`src/rtl/adc_serial_arbiter.sv`:
```
// adc_serial_arbiter
// Shares the ADC 3-wire serial register port between three requesters
// (0: power/cal sequencer, 1: host UART write, 2: run-time trim) and shifts
// the granted {FRAME_HDR, addr, data} word out MSB first on Sclk/Sdata/Select.
// Frame: SETUP (SCLK_DIV) + 32 bits x (2*SCLK_DIV) + HOLD (SCLK_DIV) with
// Select low, then GAP_CYCLES of Select high before the next grant.
// Build option: define ADC_SER_RR_EN for round-robin arbitration; when it is
// undefined the arbiter uses fixed priority 0 > 1 > 2.
module adc_serial_arbiter #(
  parameter int          SCLK_DIV   = 4,
  parameter int          GAP_CYCLES = 16,
  parameter logic [11:0] FRAME_HDR  = 12'h001
) (
  input  logic        i_clk,
  input  logic        i_rst,
  input  logic        i_enable,
  input  logic [2:0]  i_req,
  input  logic [3:0]  i_addr0,
  input  logic [3:0]  i_addr1,
  input  logic [3:0]  i_addr2,
  input  logic [15:0] i_data0,
  input  logic [15:0] i_data1,
  input  logic [15:0] i_data2,
  output logic [2:0]  o_grant,
  output logic [2:0]  o_done,
  output logic        o_err,
  output logic        o_busy,
  output logic        o_sclk,
  output logic        o_sdata,
  output logic        o_select
);

  // One counter serves both the Sclk half-periods and the inter-frame gap.
  localparam int CNT_MAX = (SCLK_DIV > GAP_CYCLES) ? SCLK_DIV : GAP_CYCLES;
  localparam int CNT_W   = $clog2(CNT_MAX + 1);
  localparam logic [CNT_W-1:0] DIV_LAST = CNT_W'(SCLK_DIV - 1);
  localparam logic [CNT_W-1:0] GAP_LAST = CNT_W'(GAP_CYCLES - 1);
  localparam logic [CNT_W-1:0] CNT_ONE  = CNT_W'(1);

  typedef enum logic [2:0] {
    ST_IDLE  = 3'd0,
    ST_SETUP = 3'd1,
    ST_SHIFT = 3'd2,
    ST_HOLD  = 3'd3,
    ST_GAP   = 3'd4
  } state_t;

  state_t            r_state;
  state_t            w_state_nxt;
  logic [CNT_W-1:0]  r_cnt;
  logic [CNT_W-1:0]  w_cnt_nxt;
  logic [4:0]        r_bit;
  logic [4:0]        w_bit_nxt;
  logic [31:0]       r_shift;
  logic [31:0]       w_shift_nxt;
  logic [2:0]        r_grant;
  logic [2:0]        w_grant_nxt;
  logic [2:0]        r_done;
  logic [2:0]        w_done_nxt;
  logic              r_err;
  logic              w_err_nxt;
  logic              r_busy;
  logic              w_busy_nxt;
  logic              r_sclk;
  logic              w_sclk_nxt;
  logic              r_sdata;
  logic              w_sdata_nxt;
  logic              r_select;
  logic              w_select_nxt;
  logic              w_active;

  logic [1:0]        w_pick;
  logic [2:0]        w_pick_onehot;
  logic [3:0]        w_addr;
  logic [15:0]       w_data;

`ifdef ADC_SER_RR_EN
  logic [1:0]        r_last;
  logic [1:0]        w_last_nxt;

  // Round-robin: search starts just after the last granted index.
  function automatic logic [1:0] pick_rr(input logic [2:0] req, input logic [1:0] last);
    logic [1:0] idx;
    case (last)
      2'd0:    idx = req[1] ? 2'd1 : (req[2] ? 2'd2 : 2'd0);
      2'd1:    idx = req[2] ? 2'd2 : (req[0] ? 2'd0 : 2'd1);
      default: idx = req[0] ? 2'd0 : (req[1] ? 2'd1 : 2'd2);
    endcase
    return idx;
  endfunction
`else
  // Fixed priority: requester 0 beats 1 beats 2.
  function automatic logic [1:0] pick_fixed(input logic [2:0] req);
    logic [1:0] idx;
    if (req[0]) begin
      idx = 2'd0;
    end else if (req[1]) begin
      idx = 2'd1;
    end else begin
      idx = 2'd2;
    end
    return idx;
  endfunction
`endif

  // Choose the winning requester and route its address/data to the loader
  always_comb begin
`ifdef ADC_SER_RR_EN
    w_pick = pick_rr(i_req, r_last);
`else
    w_pick = pick_fixed(i_req);
`endif
    case (w_pick)
      2'd0: begin
        w_addr        = i_addr0;
        w_data        = i_data0;
        w_pick_onehot = 3'b001;
      end
      2'd1: begin
        w_addr        = i_addr1;
        w_data        = i_data1;
        w_pick_onehot = 3'b010;
      end
      default: begin
        w_addr        = i_addr2;
        w_data        = i_data2;
        w_pick_onehot = 3'b100;
      end
    endcase
  end

  assign w_active = (r_state == ST_SETUP) || (r_state == ST_SHIFT) || (r_state == ST_HOLD);

  // Next-state and next-output logic for the frame sequencer
  always_comb begin
    w_state_nxt  = r_state;
    w_cnt_nxt    = r_cnt;
    w_bit_nxt    = r_bit;
    w_shift_nxt  = r_shift;
    w_grant_nxt  = r_grant;
    w_done_nxt   = 3'b000;
    w_err_nxt    = 1'b0;
    w_busy_nxt   = r_busy;
    w_sclk_nxt   = r_sclk;
    w_sdata_nxt  = r_sdata;
    w_select_nxt = r_select;
`ifdef ADC_SER_RR_EN
    w_last_nxt   = r_last;
`endif
    case (r_state)
      ST_IDLE: begin
        if (i_enable && (i_req != 3'b000)) begin
          w_state_nxt  = ST_SETUP;
          w_cnt_nxt    = '0;
          w_bit_nxt    = 5'd0;
          w_shift_nxt  = {FRAME_HDR, w_addr, w_data};
          w_grant_nxt  = w_pick_onehot;
          w_busy_nxt   = 1'b1;
          w_select_nxt = 1'b0;
          w_sclk_nxt   = 1'b0;
          w_sdata_nxt  = FRAME_HDR[11];
`ifdef ADC_SER_RR_EN
          w_last_nxt   = w_pick;
`endif
        end else begin
          w_busy_nxt   = 1'b0;
        end
      end
      ST_SETUP: begin
        if (r_cnt == DIV_LAST) begin
          w_state_nxt = ST_SHIFT;
          w_cnt_nxt   = '0;
          w_sclk_nxt  = 1'b1;
        end else begin
          w_cnt_nxt   = r_cnt + CNT_ONE;
        end
      end
      ST_SHIFT: begin
        if (r_cnt != DIV_LAST) begin
          w_cnt_nxt = r_cnt + CNT_ONE;
        end else if (r_sclk) begin
          // Falling edge: present the next bit so it is stable for the next rise.
          w_cnt_nxt   = '0;
          w_sclk_nxt  = 1'b0;
          w_shift_nxt = {r_shift[30:0], 1'b0};
          w_sdata_nxt = r_shift[30];
        end else if (r_bit == 5'd31) begin
          w_state_nxt = ST_HOLD;
          w_cnt_nxt   = '0;
        end else begin
          w_cnt_nxt   = '0;
          w_sclk_nxt  = 1'b1;
          w_bit_nxt   = r_bit + 5'd1;
        end
      end
      ST_HOLD: begin
        if (r_cnt == DIV_LAST) begin
          w_state_nxt  = ST_GAP;
          w_cnt_nxt    = '0;
          w_select_nxt = 1'b1;
          w_sdata_nxt  = 1'b0;
          w_done_nxt   = r_grant;
          w_grant_nxt  = 3'b000;
        end else begin
          w_cnt_nxt    = r_cnt + CNT_ONE;
        end
      end
      ST_GAP: begin
        if (r_cnt == GAP_LAST) begin
          w_state_nxt = ST_IDLE;
          w_cnt_nxt   = '0;
          w_busy_nxt  = 1'b0;
        end else begin
          w_cnt_nxt   = r_cnt + CNT_ONE;
        end
      end
      default: begin
        w_state_nxt  = ST_IDLE;
        w_cnt_nxt    = '0;
        w_grant_nxt  = 3'b000;
        w_busy_nxt   = 1'b0;
        w_sclk_nxt   = 1'b0;
        w_sdata_nxt  = 1'b0;
        w_select_nxt = 1'b1;
      end
    endcase

    // Losing the ADC supply mid-frame releases the port and reports an error.
    if (w_active && !i_enable) begin
      w_state_nxt  = ST_GAP;
      w_cnt_nxt    = '0;
      w_select_nxt = 1'b1;
      w_sclk_nxt   = 1'b0;
      w_sdata_nxt  = 1'b0;
      w_grant_nxt  = 3'b000;
      w_done_nxt   = 3'b000;
      w_err_nxt    = 1'b1;
    end else begin
      w_err_nxt    = 1'b0;
    end
  end

  // State register
  always_ff @(posedge i_clk or posedge i_rst) begin
    if (i_rst) begin
      r_state <= ST_IDLE;
    end else begin
      r_state <= w_state_nxt;
    end
  end

  // Datapath and registered port outputs
  always_ff @(posedge i_clk or posedge i_rst) begin
    if (i_rst) begin
      r_cnt    <= '0;
      r_bit    <= 5'd0;
      r_shift  <= 32'h0000_0000;
      r_grant  <= 3'b000;
      r_done   <= 3'b000;
      r_err    <= 1'b0;
      r_busy   <= 1'b0;
      r_sclk   <= 1'b0;
      r_sdata  <= 1'b0;
      r_select <= 1'b1;
    end else begin
      r_cnt    <= w_cnt_nxt;
      r_bit    <= w_bit_nxt;
      r_shift  <= w_shift_nxt;
      r_grant  <= w_grant_nxt;
      r_done   <= w_done_nxt;
      r_err    <= w_err_nxt;
      r_busy   <= w_busy_nxt;
      r_sclk   <= w_sclk_nxt;
      r_sdata  <= w_sdata_nxt;
      r_select <= w_select_nxt;
    end
  end

`ifdef ADC_SER_RR_EN
  // Last granted index for the round-robin search; starts at 2 so 0 is tried first
  always_ff @(posedge i_clk or posedge i_rst) begin
    if (i_rst) begin
      r_last <= 2'd2;
    end else begin
      r_last <= w_last_nxt;
    end
  end
`endif

  assign o_grant  = r_grant;
  assign o_done   = r_done;
  assign o_err    = r_err;
  assign o_busy   = r_busy;
  assign o_sclk   = r_sclk;
  assign o_sdata  = r_sdata;
  assign o_select = r_select;

endmodule

```
`config.mk`:
```
export PLATFORM = ihp-sg13g2
export DESIGN_NAME = adc_serial_arbiter
export DESIGN_NICKNAME = d
export VERILOG_FILES = /design/src/rtl/adc_serial_arbiter.sv
export SDC_FILE = /design/constraint.sdc
export NUM_CORES = 1
export LEC_CHECK = 0
export ABC_AREA = 0
export BUFFER_PORTS_ARGS = -buffer_cell sg13g2_buf_2
export CORE_MARGIN = 24
export CORE_UTILIZATION = 55
export DETAILED_ROUTE_END_ITERATION = 10
export GPL_TIMING_DRIVEN = 0
export PLACE_DENSITY = 0.82
export SLEW_MARGIN = 25
export SYNTH_ARGS = -nofsm -noshare
export SYNTH_HDL_FRONTEND = slang
export SYNTH_SLANG_ARGS = --single-unit
```
`constraint.sdc`:
```
create_clock -name i_clk -period 1.8 [get_ports i_clk]
set_clock_uncertainty 0.2 [all_clocks]
set_input_delay 0.36 -clock i_clk [delete_from_list [all_inputs] [get_ports i_clk]]
set_output_delay 0.36 -clock i_clk [all_outputs]
set_load 0.005 [all_outputs]
```
; ---- After elaboration in Yosys (flattened, before gate mapping)
; Index checks and enable logic that the tools add are counted.
[word_totals]
regBits = 55
input_bits = 66
output_inout_bits = 11
elab_cells = 114
[classes]
addsub = 2
eq_ne = 26
n_mux = 53
bitwise = 1
n_reduce_logical = 21
[op_table]
columns = cell, count
row1 = 31-bit 2-to-1 mux, 3
row2 = 31-bit case mux with 2 select lines, 1
row3 = 3-bit 2-to-1 mux, 14
row4 = 5-bit 2-to-1 mux, 8
row5 = 16-bit case mux with 2 select lines, 1
row6 = 5-bit case mux with 4 select lines, 1
row7 = 3-bit case mux with 5 select lines, 1
row8 = 1-bit 2-to-1 mux, 14
row9 = 2-bit inequality test (second input constant), 6
row10 = 5-bit by 1-bit adder with 5-bit output (second input constant), 2
row11 = 5-bit case mux with 2 select lines, 1
row12 = 5-bit AND reduction, 2
row13 = 3-bit by 1-bit inequality test with 1-bit output (second input constant), 3
row14 = 3-bit by 2-bit inequality test with 1-bit output (second input constant), 3
row15 = 3-bit case mux with 3 select lines, 1
row16 = 1-bit case mux with 4 select lines, 2
row17 = 4-bit case mux with 2 select lines, 1
row18 = 4-bit AND reduction, 2
row19 = 7-bit AND reduction, 1
row20 = 3-bit by 2-bit equality test with 1-bit output (second input constant), 2
row21 = 2-bit by 1-bit inequality test with 1-bit output (second input constant), 3
row22 = 3-bit inequality test (second input constant), 2
row23 = 1-bit case mux with 3 select lines, 2
row24 = 3-bit case mux with 2 select lines, 1
row25 = 20 further kinds, 26

; ---- Longest topological paths before layout
; Gate-level depths: netlist of the first run.
[logic_depth]
ltp_word = 7
ltp_mapped = 8
ltp_nobuf = 5

; ---- Least setup slack after synthesis of the first run
; Ideal clock, no wire load.
[synth_timing]
kind = in2reg
from = input i_req[1]
to = register r_grant[1], in the netlist o_grant[1]
setup_ps = 119
t_arrival_ps = 1169
t_required_ps = 1481
path_slack_ps = 312
path_stages = 6
n_path_buf = 1
path_cell_list = buf_1 nor3_1 nor3_1 a221oi_1 a22oi_1 inv_1
[synth_between]
elab_chain_cells = 7
elab_cells_between_ends = 12
classes_between = 2 x eq/ne / 6 x mux / 4 x reduce/logical
[synth_lines]
columns = item, line
row1 = "start, declared", 17  ; input logic [2:0] i_req,
row2 = 2-bit 2-to-1 mux, 97  ; end else if (req[1]) begin
row3 = 2-bit 2-to-1 mux, 95  ; if (req[0]) begin
row4 = 2-bit by 1-bit equality test with 1-bit output / 2-bit zero test (equally long branches), 113  ; case (w_pick)
row5 = 3-bit case mux with 2 select lines, 113
row6 = 3-bit 2-to-1 mux, 152  ; if (i_enable && (i_req != 3'b000)) begin
row7 = 3-bit case mux with 3 select lines, 150  ; case (r_state)
row8 = 3-bit 2-to-1 mux, 229  ; if (w_active && !i_enable) begin
row9 = "end signal, assigned", 269  ; r_grant <= w_grant_nxt;
row10 = "end, declared", 56  ; logic [2:0] r_grant;
; Parallel ways exist; a longest one is shown, timed or not. The select of a mux whose other input is x is not followed.
; A chain may end at the register's enable or synchronous reset.

; ---- Worst setup path in the final report of the first run
[layout_timing]
from = input i_req[0]
to = register r_shift[1]
[layout_between]
elab_chain_cells = 5
elab_cells_between_ends = 10
classes_between = 2 x eq/ne / 4 x mux / 4 x reduce/logical
[layout_lines]
columns = item, line
row1 = 2-bit 2-to-1 mux, 95
row2 = 2-bit by 1-bit equality test with 1-bit output / 2-bit zero test (equally long branches), 113
row3 = 16-bit case mux with 2 select lines, 113
row4 = 31-bit 2-to-1 mux, 152
row5 = 31-bit case mux with 2 select lines, 150
row6 = "end signal, assigned", 268  ; r_shift <= w_shift_nxt;
row7 = "end, declared", 54  ; logic [31:0] r_shift;
; Parallel ways exist; a longest one is shown, timed or not. The select of a mux whose other input is x is not followed.

==> results.cfg, run 1 <==
[clock_tree]
clk_latency_ps = 240
cts_tree = built
cts.sinks = 55
clk_pin_slew_ps = 50
cts_root_buffer = buf_4
numCtsBuffers = 9
htreeDepth = 3
cts_buffer_depth = 2

[flow_run]
maxCapViolations = 0

[place]
place_hpwl_um = 10460
dpl.cell_count = 471
io_buffer_count = 74
gp_routability_congestion = 0.5656

[critical_path]
r2r_start = r_state[1]
start_kind = primary input
cp_max_fo = 8
rrSetupSlack_ps = 110
crit_path_end = r_shift[1]
worstPathArrival_ps = 1600
end_kind = register
r2r-end = r_shift[8]
crit_start = i_req[0]
r2r_cells = 9
path_class = in -> reg
worstPathRequired_ps = 1700

[die]
core_um2 = 9907
rows = 26
tap_cells = 0
dieArea_um2 = 22210
die_y_um = 149.0
start_util = 0.5667
ios = 77
die_w_um = 149.0

[sta]
rsz0062_at_grt = no
drv_fanout = 0
setup_viol = 0
drv_slew = 0
layout_min_cycle_time_ps = 1695
final.period_utilization = 0.9416
tightest_slew_ps = 327.9
whs_ps = 90.43
timing.fmax_ghz = 0.5900
relSlewSlack = 0.8692
hold_viol_final = 0

[hold_path]
worstHoldPathType = reg -> reg

[logic_synthesis]
synth_top_area_cell = dfrbpq_1
avgSynthCellArea_um2 = 15.30
syn-num-nets = 433
synthCells = 367
synth_seq_cells = 55
synthTopCellsByArea = dfrbpq_1, o21ai_1, a22oi_1, mux2_1, a21oi_1
synthDistinctLibCells = 26
synth_top_area_share = 0.4801
seq_area_frac_synth = 0.4801
yosysWarnings = 1
synth_area_um2 = 5614

[routing]
drt_wl_total_um = 12990
first_pass_iters = 5
wl_per_cell_um = 26.84
drtIter0Drc = 300
via_count = 3099
drc = 0
viasPerCell = 6.403
final_antenna_net_count = 0

[grt]
grt_antenna_before_repair = 0
grt_pass1_vias = 3067
grt_max_degree = 9
grt_util_metal2 = 0.2181
grt_busiest_layer = Metal2
metal3_usage = 0.1126
metal4_usage = 0.003771
grt_pass1_wl_um = 20020
grt.total_usage = 0.08043
grt.overflow.total = 0

[final_layout]
layout.nets = 551
synthToLayoutAreaGrowth_pct = 19.00
n_antenna_cell = 0
fillers = 511
layoutNonFillerInstCount = 484
layout-drive-gt1-share = 0.2045

[run_status]
status = completed

[pwr]
power.density_nw_per_um2 = 522.2
p_leak_nw = 236.7
peakVddDrop_mv = 3.818
==> cell type report <==
type                       instances  area [um^2]  area share
multi-input combinational        250         2529      0.3786
clock inverter                     1        5.443   0.0008148
sequential                        55         2694      0.4033
clock buffer                       9        130.6     0.01955
buffer                            24        201.4     0.03015
timing repair buffer             107        912.6      0.1366
inverter                          38        206.8     0.03096
==> sequential cells by signal (all words and copies together) (netlist names) <==
name / flops
o_sclk: 1
o_err: 1
o_done: 3
r_shift: 31
o_grant: 3
r_bit: 5
o_busy: 1
r_state: 3
r_cnt: 5
o_select: 1
o_sdata: 1
==> power by group <==
part	internal [W]	switching [W]
Combinational	0.000340	0.000500
Sequential	0.00208	0.000129
Clock	0.000186	0.000254
==> Yosys cell counts <==
library cell  instances
a21o_1                3
a21oi_1              31
a221oi_1              3
a22oi_1              33
and2_1                8
and4_1                2
buf_1                15
buf_2                 7
buf_4                 2
dfrbpq_1             55
inv_1                38
mux2_1               19
nand2_1              34
nand2b_1              7
nand3_1               9
nand4_1               3
nor2_1               10
nor2_2                1
nor2b_1               4
nor3_1               10
nor4_1                1
nor4_2                2
o21ai_1              45
or2_1                21
or3_1                 2
xor2_1                2
==> routing by layer <==
metal	vias to the layer above	part of all wire	wire length, um
Metal5	-	0	0
Metal2	1420	0.55	7145
Metal4	0	0.054	703
Metal1	1548	-	-
Metal3	131	0.40	5143
==> cell families after synthesis <==
family / share of synthesized area
flip-flops: 0.4801
AND/OR/NAND/NOR: 0.1794
multiplexers: 0.06142
XOR/XNOR: 0.005172
AO/OA/AOI/OAI: 0.2012
buffers and inverters: 0.07274
==> stage by stage <==
stage / cell area [um^2] / TNS, ps / utilization / worst slack, ps / total power (W)
3_5_place_dp: 6503 / -4761 / 0.6564 / -198.1 / 0.003030
3_3_place_gp: 6285 / -17550 / 0.6344 / -328.7 / 0.002950
4_1_cts: 6639 / 0 / 0.6701 / 24.26 / 0.003465
2_1_floorplan: 5614 / 0 / - / 68.55 / 0.002717
5_1_grt: 6681 / 0 / 0.6744 / 12.86 / 0.003649
6_report: 6681 / 0 / 0.6744 / 105.0 / 0.003488
==> layout by cell type (no fill, tap or decap), types with 3 or more instances in the layout <==
| cell | count |
|---|---|
| buf_2 | 82 |
| nand2_1 | 33 |
| nor4_2 | 3 |
| mux2_1 | 19 |
| a221oi_1 | 3 |
| a21o_1 | 3 |
| buf_1 | 47 |
| nand2b_1 | 7 |
| and2_1 | 8 |
| a21oi_1 | 31 |
| nand3_1 | 9 |
| nor2b_1 | 4 |
| or2_1 | 21 |
| inv_1 | 39 |
| nor2_1 | 9 |
| nand4_1 | 3 |
| nor3_1 | 10 |
| buf_4 | 11 |
| dfrbpq_1 | 55 |
| a22oi_1 | 33 |
| o21ai_1 | 45 |
==> worst min-delay path by stage <==
stage / start / to / slack, ps / cells past startpoint
after floorplan: r_shift[18] / r_shift[18] / 60 / 2
after global placement: r_shift[18] / r_shift[18] / 70 / 2
after detailed placement: r_shift[18] / r_shift[18] / 80 / 2
after CTS: o_grant[0] / o_done[0] / 90 / 1
after global routing: i_enable / o_err / 100 / 2
final: o_grant[0] / o_done[0] / 90 / 1
==> timing repair <==
item,in CTS,in global routing
hold buffers,0,0
setup endpoints to repair,0,27
gates resized for setup,0,3
setup buffers,0,3
==> critical path: stages <==
cell and delay [ps]:
buf_1 60, buf_1 130, nor3_1 280, nor4_2 80, buf_2 120, nor2_2 110
buf_2 120, buf_1 180, nand2_1 100, o21ai_1 50
Power figures use the tool's default switching activity.
==> run 2: changes to the inputs <==
- CORE_ASPECT_RATIO: not set -> 1.5
==> run 2 against run 1 <==
Net effect:
- maximum frequency rose by 1.0%
- critical path type is now reg -> reg
- design area is 0.33% higher
- via count is essentially flat
- utilization grew 0.071 points
- largest power group unchanged
- sequential share of layout area decreased by 0.13 points
==> results.cfg, run 2 (synthesis gave the netlist of run 1 again) <==
[clock_tree]
clk_pin_slew_ps = 50
cts_root_buffer = buf_4
numCtsBuffers = 9
cts.sinks = 55
cts_tree = built
htreeDepth = 3
postCtsHoldBufs = 0
cts_buffer_depth = 2
clk_latency_ps = 240

[grt]
grt.total_usage = 0.08171
grt_max_degree = 9
grt_pass1_wl_um = 20550
grt.overflow.total = 0
grt_pass1_vias = 3094
grt_antenna_before_repair = 0

[critical_path]
worstPathRequired_ps = 1710
crit_start = r_state[0]
r2r_cells = 7
cp_max_fo = 8
end_kind = register
cp_slowest_stage_delay_ps = 350
cp_slowest_cell = nand3_1
crit_path_frequent_cell = nor2_1
crit_chain = buf_2 -> buf_1 -> nor2_1 -> nand3_1 -> a21oi_1 -> nor2_1 -> nor3_1
worstPathArrival_ps = 1580
r2r_start = r_state[0]
start_kind = register
path_class = reg -> reg

[routing]
viasPerCell = 6.368
drt_wl_total_um = 13370
via_count = 3101
first_pass_iters = 4
wl_per_cell_um = 27.45
drc = 0
drtIter0Drc = 218
drt-metal2-wl_um = 7005
dr_wl_metal4_um = 808
final_antenna_net_count = 0
wl_metal3_um = 5527

[sta]
final.period_utilization = 0.9322
tightest_slew_ps = 315.9
drv_slew = 0
drv_fanout = 0
relSlewSlack = 0.8740
timing.fmax_ghz = 0.5960
layout_min_cycle_time_ps = 1678
setup_ws_ps = 122.0
tns_ps = 0
hold_viol_final = 0
setup_viol = 0

[pwr]
power.density_nw_per_um2 = 519.4
peakVddDrop_mv = 3.896
power_frac_clock = 0.126
combPwrFrac = 0.239
seqPwrFrac = 0.635
p_int_w = 0.002606
p_sw_w = 0.0008747
p_leak_nw = 236.7
switching_share = 0.2513

[final_layout]
top_regs = r_shift (31), r_bit (5), r_cnt (5)
largest_reg_flops = 31
fin_util = 0.6751
synthToLayoutAreaGrowth_pct = 19.39
layout-drive-gt1-share = 0.2012
largest_register = r_shift
final_cell_mix = buf_2, dfrbpq_1, buf_1
final_common_cell = buf_2
layout.nets = 554
n_antenna_cell = 0
final_cell_area_um2 = 6702

[place]
io_buffer_count = 74
place_hpwl_um = 10720
gp_routability_congestion = 0.5712
dpl_worst_slack_ps = -178.1
placed_area_um2 = 6488

[flow_run]
maxCapViolations = 0

[die]
dieArea_um2 = 22410
tap_cells = 0
rows = 32
die_w_um = 130.5
core_um2 = 9928
die_y_um = 171.7
start_util = 0.5654
ios = 77

[hold_path]
worstHoldPathType = reg -> reg
worst_hold_startpoint = r_shift[2]
hold_depth = 2

[run_status]
status = completed
==> run 2: power by group through the flow <==
stage	clock (W)	sequential (W)	combinational (W)
global route	0.000489	0.00223	0.000926
finish	0.000440	0.00221	0.000832
global placement	0	0.00223	0.000732
detailed placement	0	0.00223	0.000804
floorplan	0	0.00219	0.000525
CTS	0.000446	0.00221	0.000806
==> run 2: worst paths after layout <==
| check | end | slack [ps] |
|---|---|---|
| setup / recovery | r_bit[0] | 120 |
| hold / removal | r_shift[2] | 90 |
| setup reg to reg | r_bit[0] | 120 |
| hold reg to reg | r_shift[2] | 90 |
| max in group asynchronous | o_grant[2] | 680 |
| min in group asynchronous | r_cnt[1] | 380 |
==> run 2: repair_timing <==
item,in CTS,in global routing
setup buffers,0,8
pin swaps,0,2
resized for setup,1,0
setup endpoints to repair,2,25
==> run 2: area by class of cell <==
type,count,area (um^2)
multi-input combinational,250,2522
inverter,38,206.8
clock buffer,9,130.6
fill,501,3226
timing repair buffer,110,941.7
buffer,24,201.4
clock inverter,1,5.443
sequential,55,2694
==> run 2: through the flow <==
step / std cells / total power, W / hold slack (ps)
final: 487 / 0.003481 / 94.39
after global placement: 441 / 0.002963 / 73.77
after floorplan: 367 / 0.002717 / 63.14
after CTS: 479 / 0.003460 / 90.95
after detailed placement: 469 / 0.003031 / 77.81
after global routing: 487 / 0.003644 / 101.8
==> run 2: per-layer routing <==
| metal | part of all wire | global-route usage |
|---|---|---|
| Metal2 | 0.52 | 0.2221 |
| Metal3 | 0.41 | 0.1167 |
| Metal4 | 0.060 | 0.002953 |
| Metal5 | 0.0020 | 0 |
==> run 2: worst max-delay path, delay by kind of cell (launching register included) <==
family / cells / cell delay, ps
flip-flops: 1 / 220
AO/OA/AOI/OAI: 1 / 150
buffers and inverters: 2 / 250
AND/OR/NAND/NOR: 4 / 730
==> run 3: changes to the inputs <==
- BUFFER_PORTS_ARGS: -buffer_cell sg13g2_buf_2 -> -buffer_cell sg13g2_buf_1
==> run 3 against run 2 <==
Net effect:
- sequential share of layout area grew 0.82 points
- sequential power is essentially flat
- largest power group unchanged
- critical path depth is the same
- power shrank 1.4%
- global-route usage shrank 0.26 points
==> results.cfg, run 3 (synthesis gave the netlist of run 1 again) <==
[final_layout]
final_common_cell = buf_1
layout-drive-gt1-share = 0.04928
largest_reg_flops = 31
multiInputGateArea_um2 = 2522
layoutNonFillerInstCount = 487
top_regs = r_shift (31), r_bit (5), r_cnt (5)
final_cell_mix = buf_1, dfrbpq_1, o21ai_1
largest_register = r_shift
n_antenna_cell = 0
layout.nets = 554
final_cell_area_um2 = 6568
fin_util = 0.6616
fillers = 520
ff_latch_area_um2 = 2694
synthToLayoutAreaGrowth_pct = 17.00

[critical_path]
start_kind = register
crit_path_end = r_bit[0]
end_kind = register
rrSetupSlack_ps = 150
crit_chain = buf_2 -> buf_1 -> nor2_1 -> nand3_1 -> a21oi_1 -> nor2_1 -> nor3_1
r2r-end = r_bit[0]
path_class = reg -> reg
crit_start = r_state[1]
cp_max_fo = 8
worstPathRequired_ps = 1710
worstPathArrival_ps = 1560
cp_slowest_cell = nand3_1
r2r_cells = 7
r2r_start = r_state[1]
cp_slowest_stage_delay_ps = 350
crit_path_frequent_cell = nor2_1

[pwr]
p_sw_w = 0.0008519
switching_share = 0.2481
seqPwrFrac = 0.642
peakVddDrop_mv = 12.59
p_int_w = 0.002582
p_leak_nw = 237.2
power_frac_clock = 0.125
combPwrFrac = 0.233
power.density_nw_per_um2 = 522.8

[clock_tree]
cts.sinks = 55
clk_latency_ps = 230
cts_buffer_depth = 2
clk_pin_slew_ps = 50
numCtsBuffers = 9
cts_root_buffer = buf_4
htreeDepth = 3
cts_tree = built

[run_status]
status = completed

[place]
io_buffer_count = 74
gp_routability_congestion = 0.5772
place_hpwl_um = 10510
dpl.cell_count = 469
placed_area_um2 = 6354
dpl_worst_slack_ps = -225.0

[die]
dieArea_um2 = 22410
ios = 77
start_util = 0.5654
rows = 32
die_y_um = 171.7
core_um2 = 9928
die_w_um = 130.5
tap_cells = 0

[sta]
drv_fanout = 0
rsz0062_at_grt = no
tns_ps = 0
hold_viol_final = 0
relSlewSlack = 0.8637
drv_slew = 0
timing.fmax_ghz = 0.6042
setup_ws_ps = 145.0
tightest_slew_ps = 341.8
layout_min_cycle_time_ps = 1655
final.period_utilization = 0.9194
setup_viol = 0

[routing]
first_pass_iters = 5
drc = 0
drt-metal2-wl_um = 6508
wl_metal3_um = 5347
wl_per_cell_um = 26.23
drt_wl_total_um = 12770
via_count = 3142
final_antenna_net_count = 0
drtIter0Drc = 202
viasPerCell = 6.452
dr_wl_metal4_um = 917

[grt]
grt_antenna_before_repair = 0
grt_pass1_vias = 3081
grt.total_usage = 0.07910
grt.overflow.total = 0
grt_pass1_wl_um = 20050
grt_max_degree = 9

[flow_run]
maxCapViolations = 0

[hold_path]
worstHoldPathType = reg -> reg
-- run 3: worst max-delay path, delay by kind of cell (launching register included) --
family / cells / cell delay [ps]
simple gates: 4 / 740
flops: 1 / 200
buf+inv: 2 / 250
compound gates: 1 / 140
-- run 3: timing repair --
item / in CTS / in global routing
setup endpoints to repair: 3 / 25
setup buffers: 0 / 8
gates resized for setup: 1 / 0
pin swaps: 0 / 2
hold buffers: 0 / 0
-- run 3: power groups by stage --
stage | Combinational, W | Clock [W] | Sequential (W)
after floorplan | 0.000525 | 0 | 0.00219
after global placement | 0.000707 | 0 | 0.00223
after detailed placement | 0.000778 | 0 | 0.00223
after CTS | 0.000778 | 0.000443 | 0.00221
after global routing | 0.000896 | 0.000488 | 0.00223
final | 0.000799 | 0.000431 | 0.00220
-- run 3: final cells by class --
class	instances	area share
inverters	38	0.03149
repair buffers	110	0.1229
multi-input cells	250	0.3840
clock inverters	1	0.0008287
plain buffers	24	0.03066
clock buffers	9	0.01989
flip-flops and latches	55	0.4102
-- run 3: how the worst min path moves through the flow --
stage                            from          end  cells past startpoint
final                      o_grant[1]    o_done[1]                      1
after global routing      r_shift[17]  r_shift[17]                      2
after CTS                 r_shift[13]  r_shift[13]                      2
after detailed placement  r_shift[13]  r_shift[13]                      2
after global placement     o_grant[1]    o_done[1]                      1
after floorplan           r_shift[18]  r_shift[18]                      2
-- run 3: routing by layer --
metal	share of wire	vias to the layer above	global-route usage
Metal1	-	1558	-
Metal2	0.51	1437	0.2156
Metal3	0.42	147	0.1128
Metal4	0.072	0	0.002531
Metal5	0	-	0
-- run 3: through the flow --
step	hold WS, ps	total power, W
4_1_cts	92.88	0.003427
3_5_place_dp	78.65	0.003003
5_1_grt	105.7	0.003613
3_3_place_gp	70.96	0.002937
6_report	91.15	0.003434
2_1_floorplan	63.14	0.002717
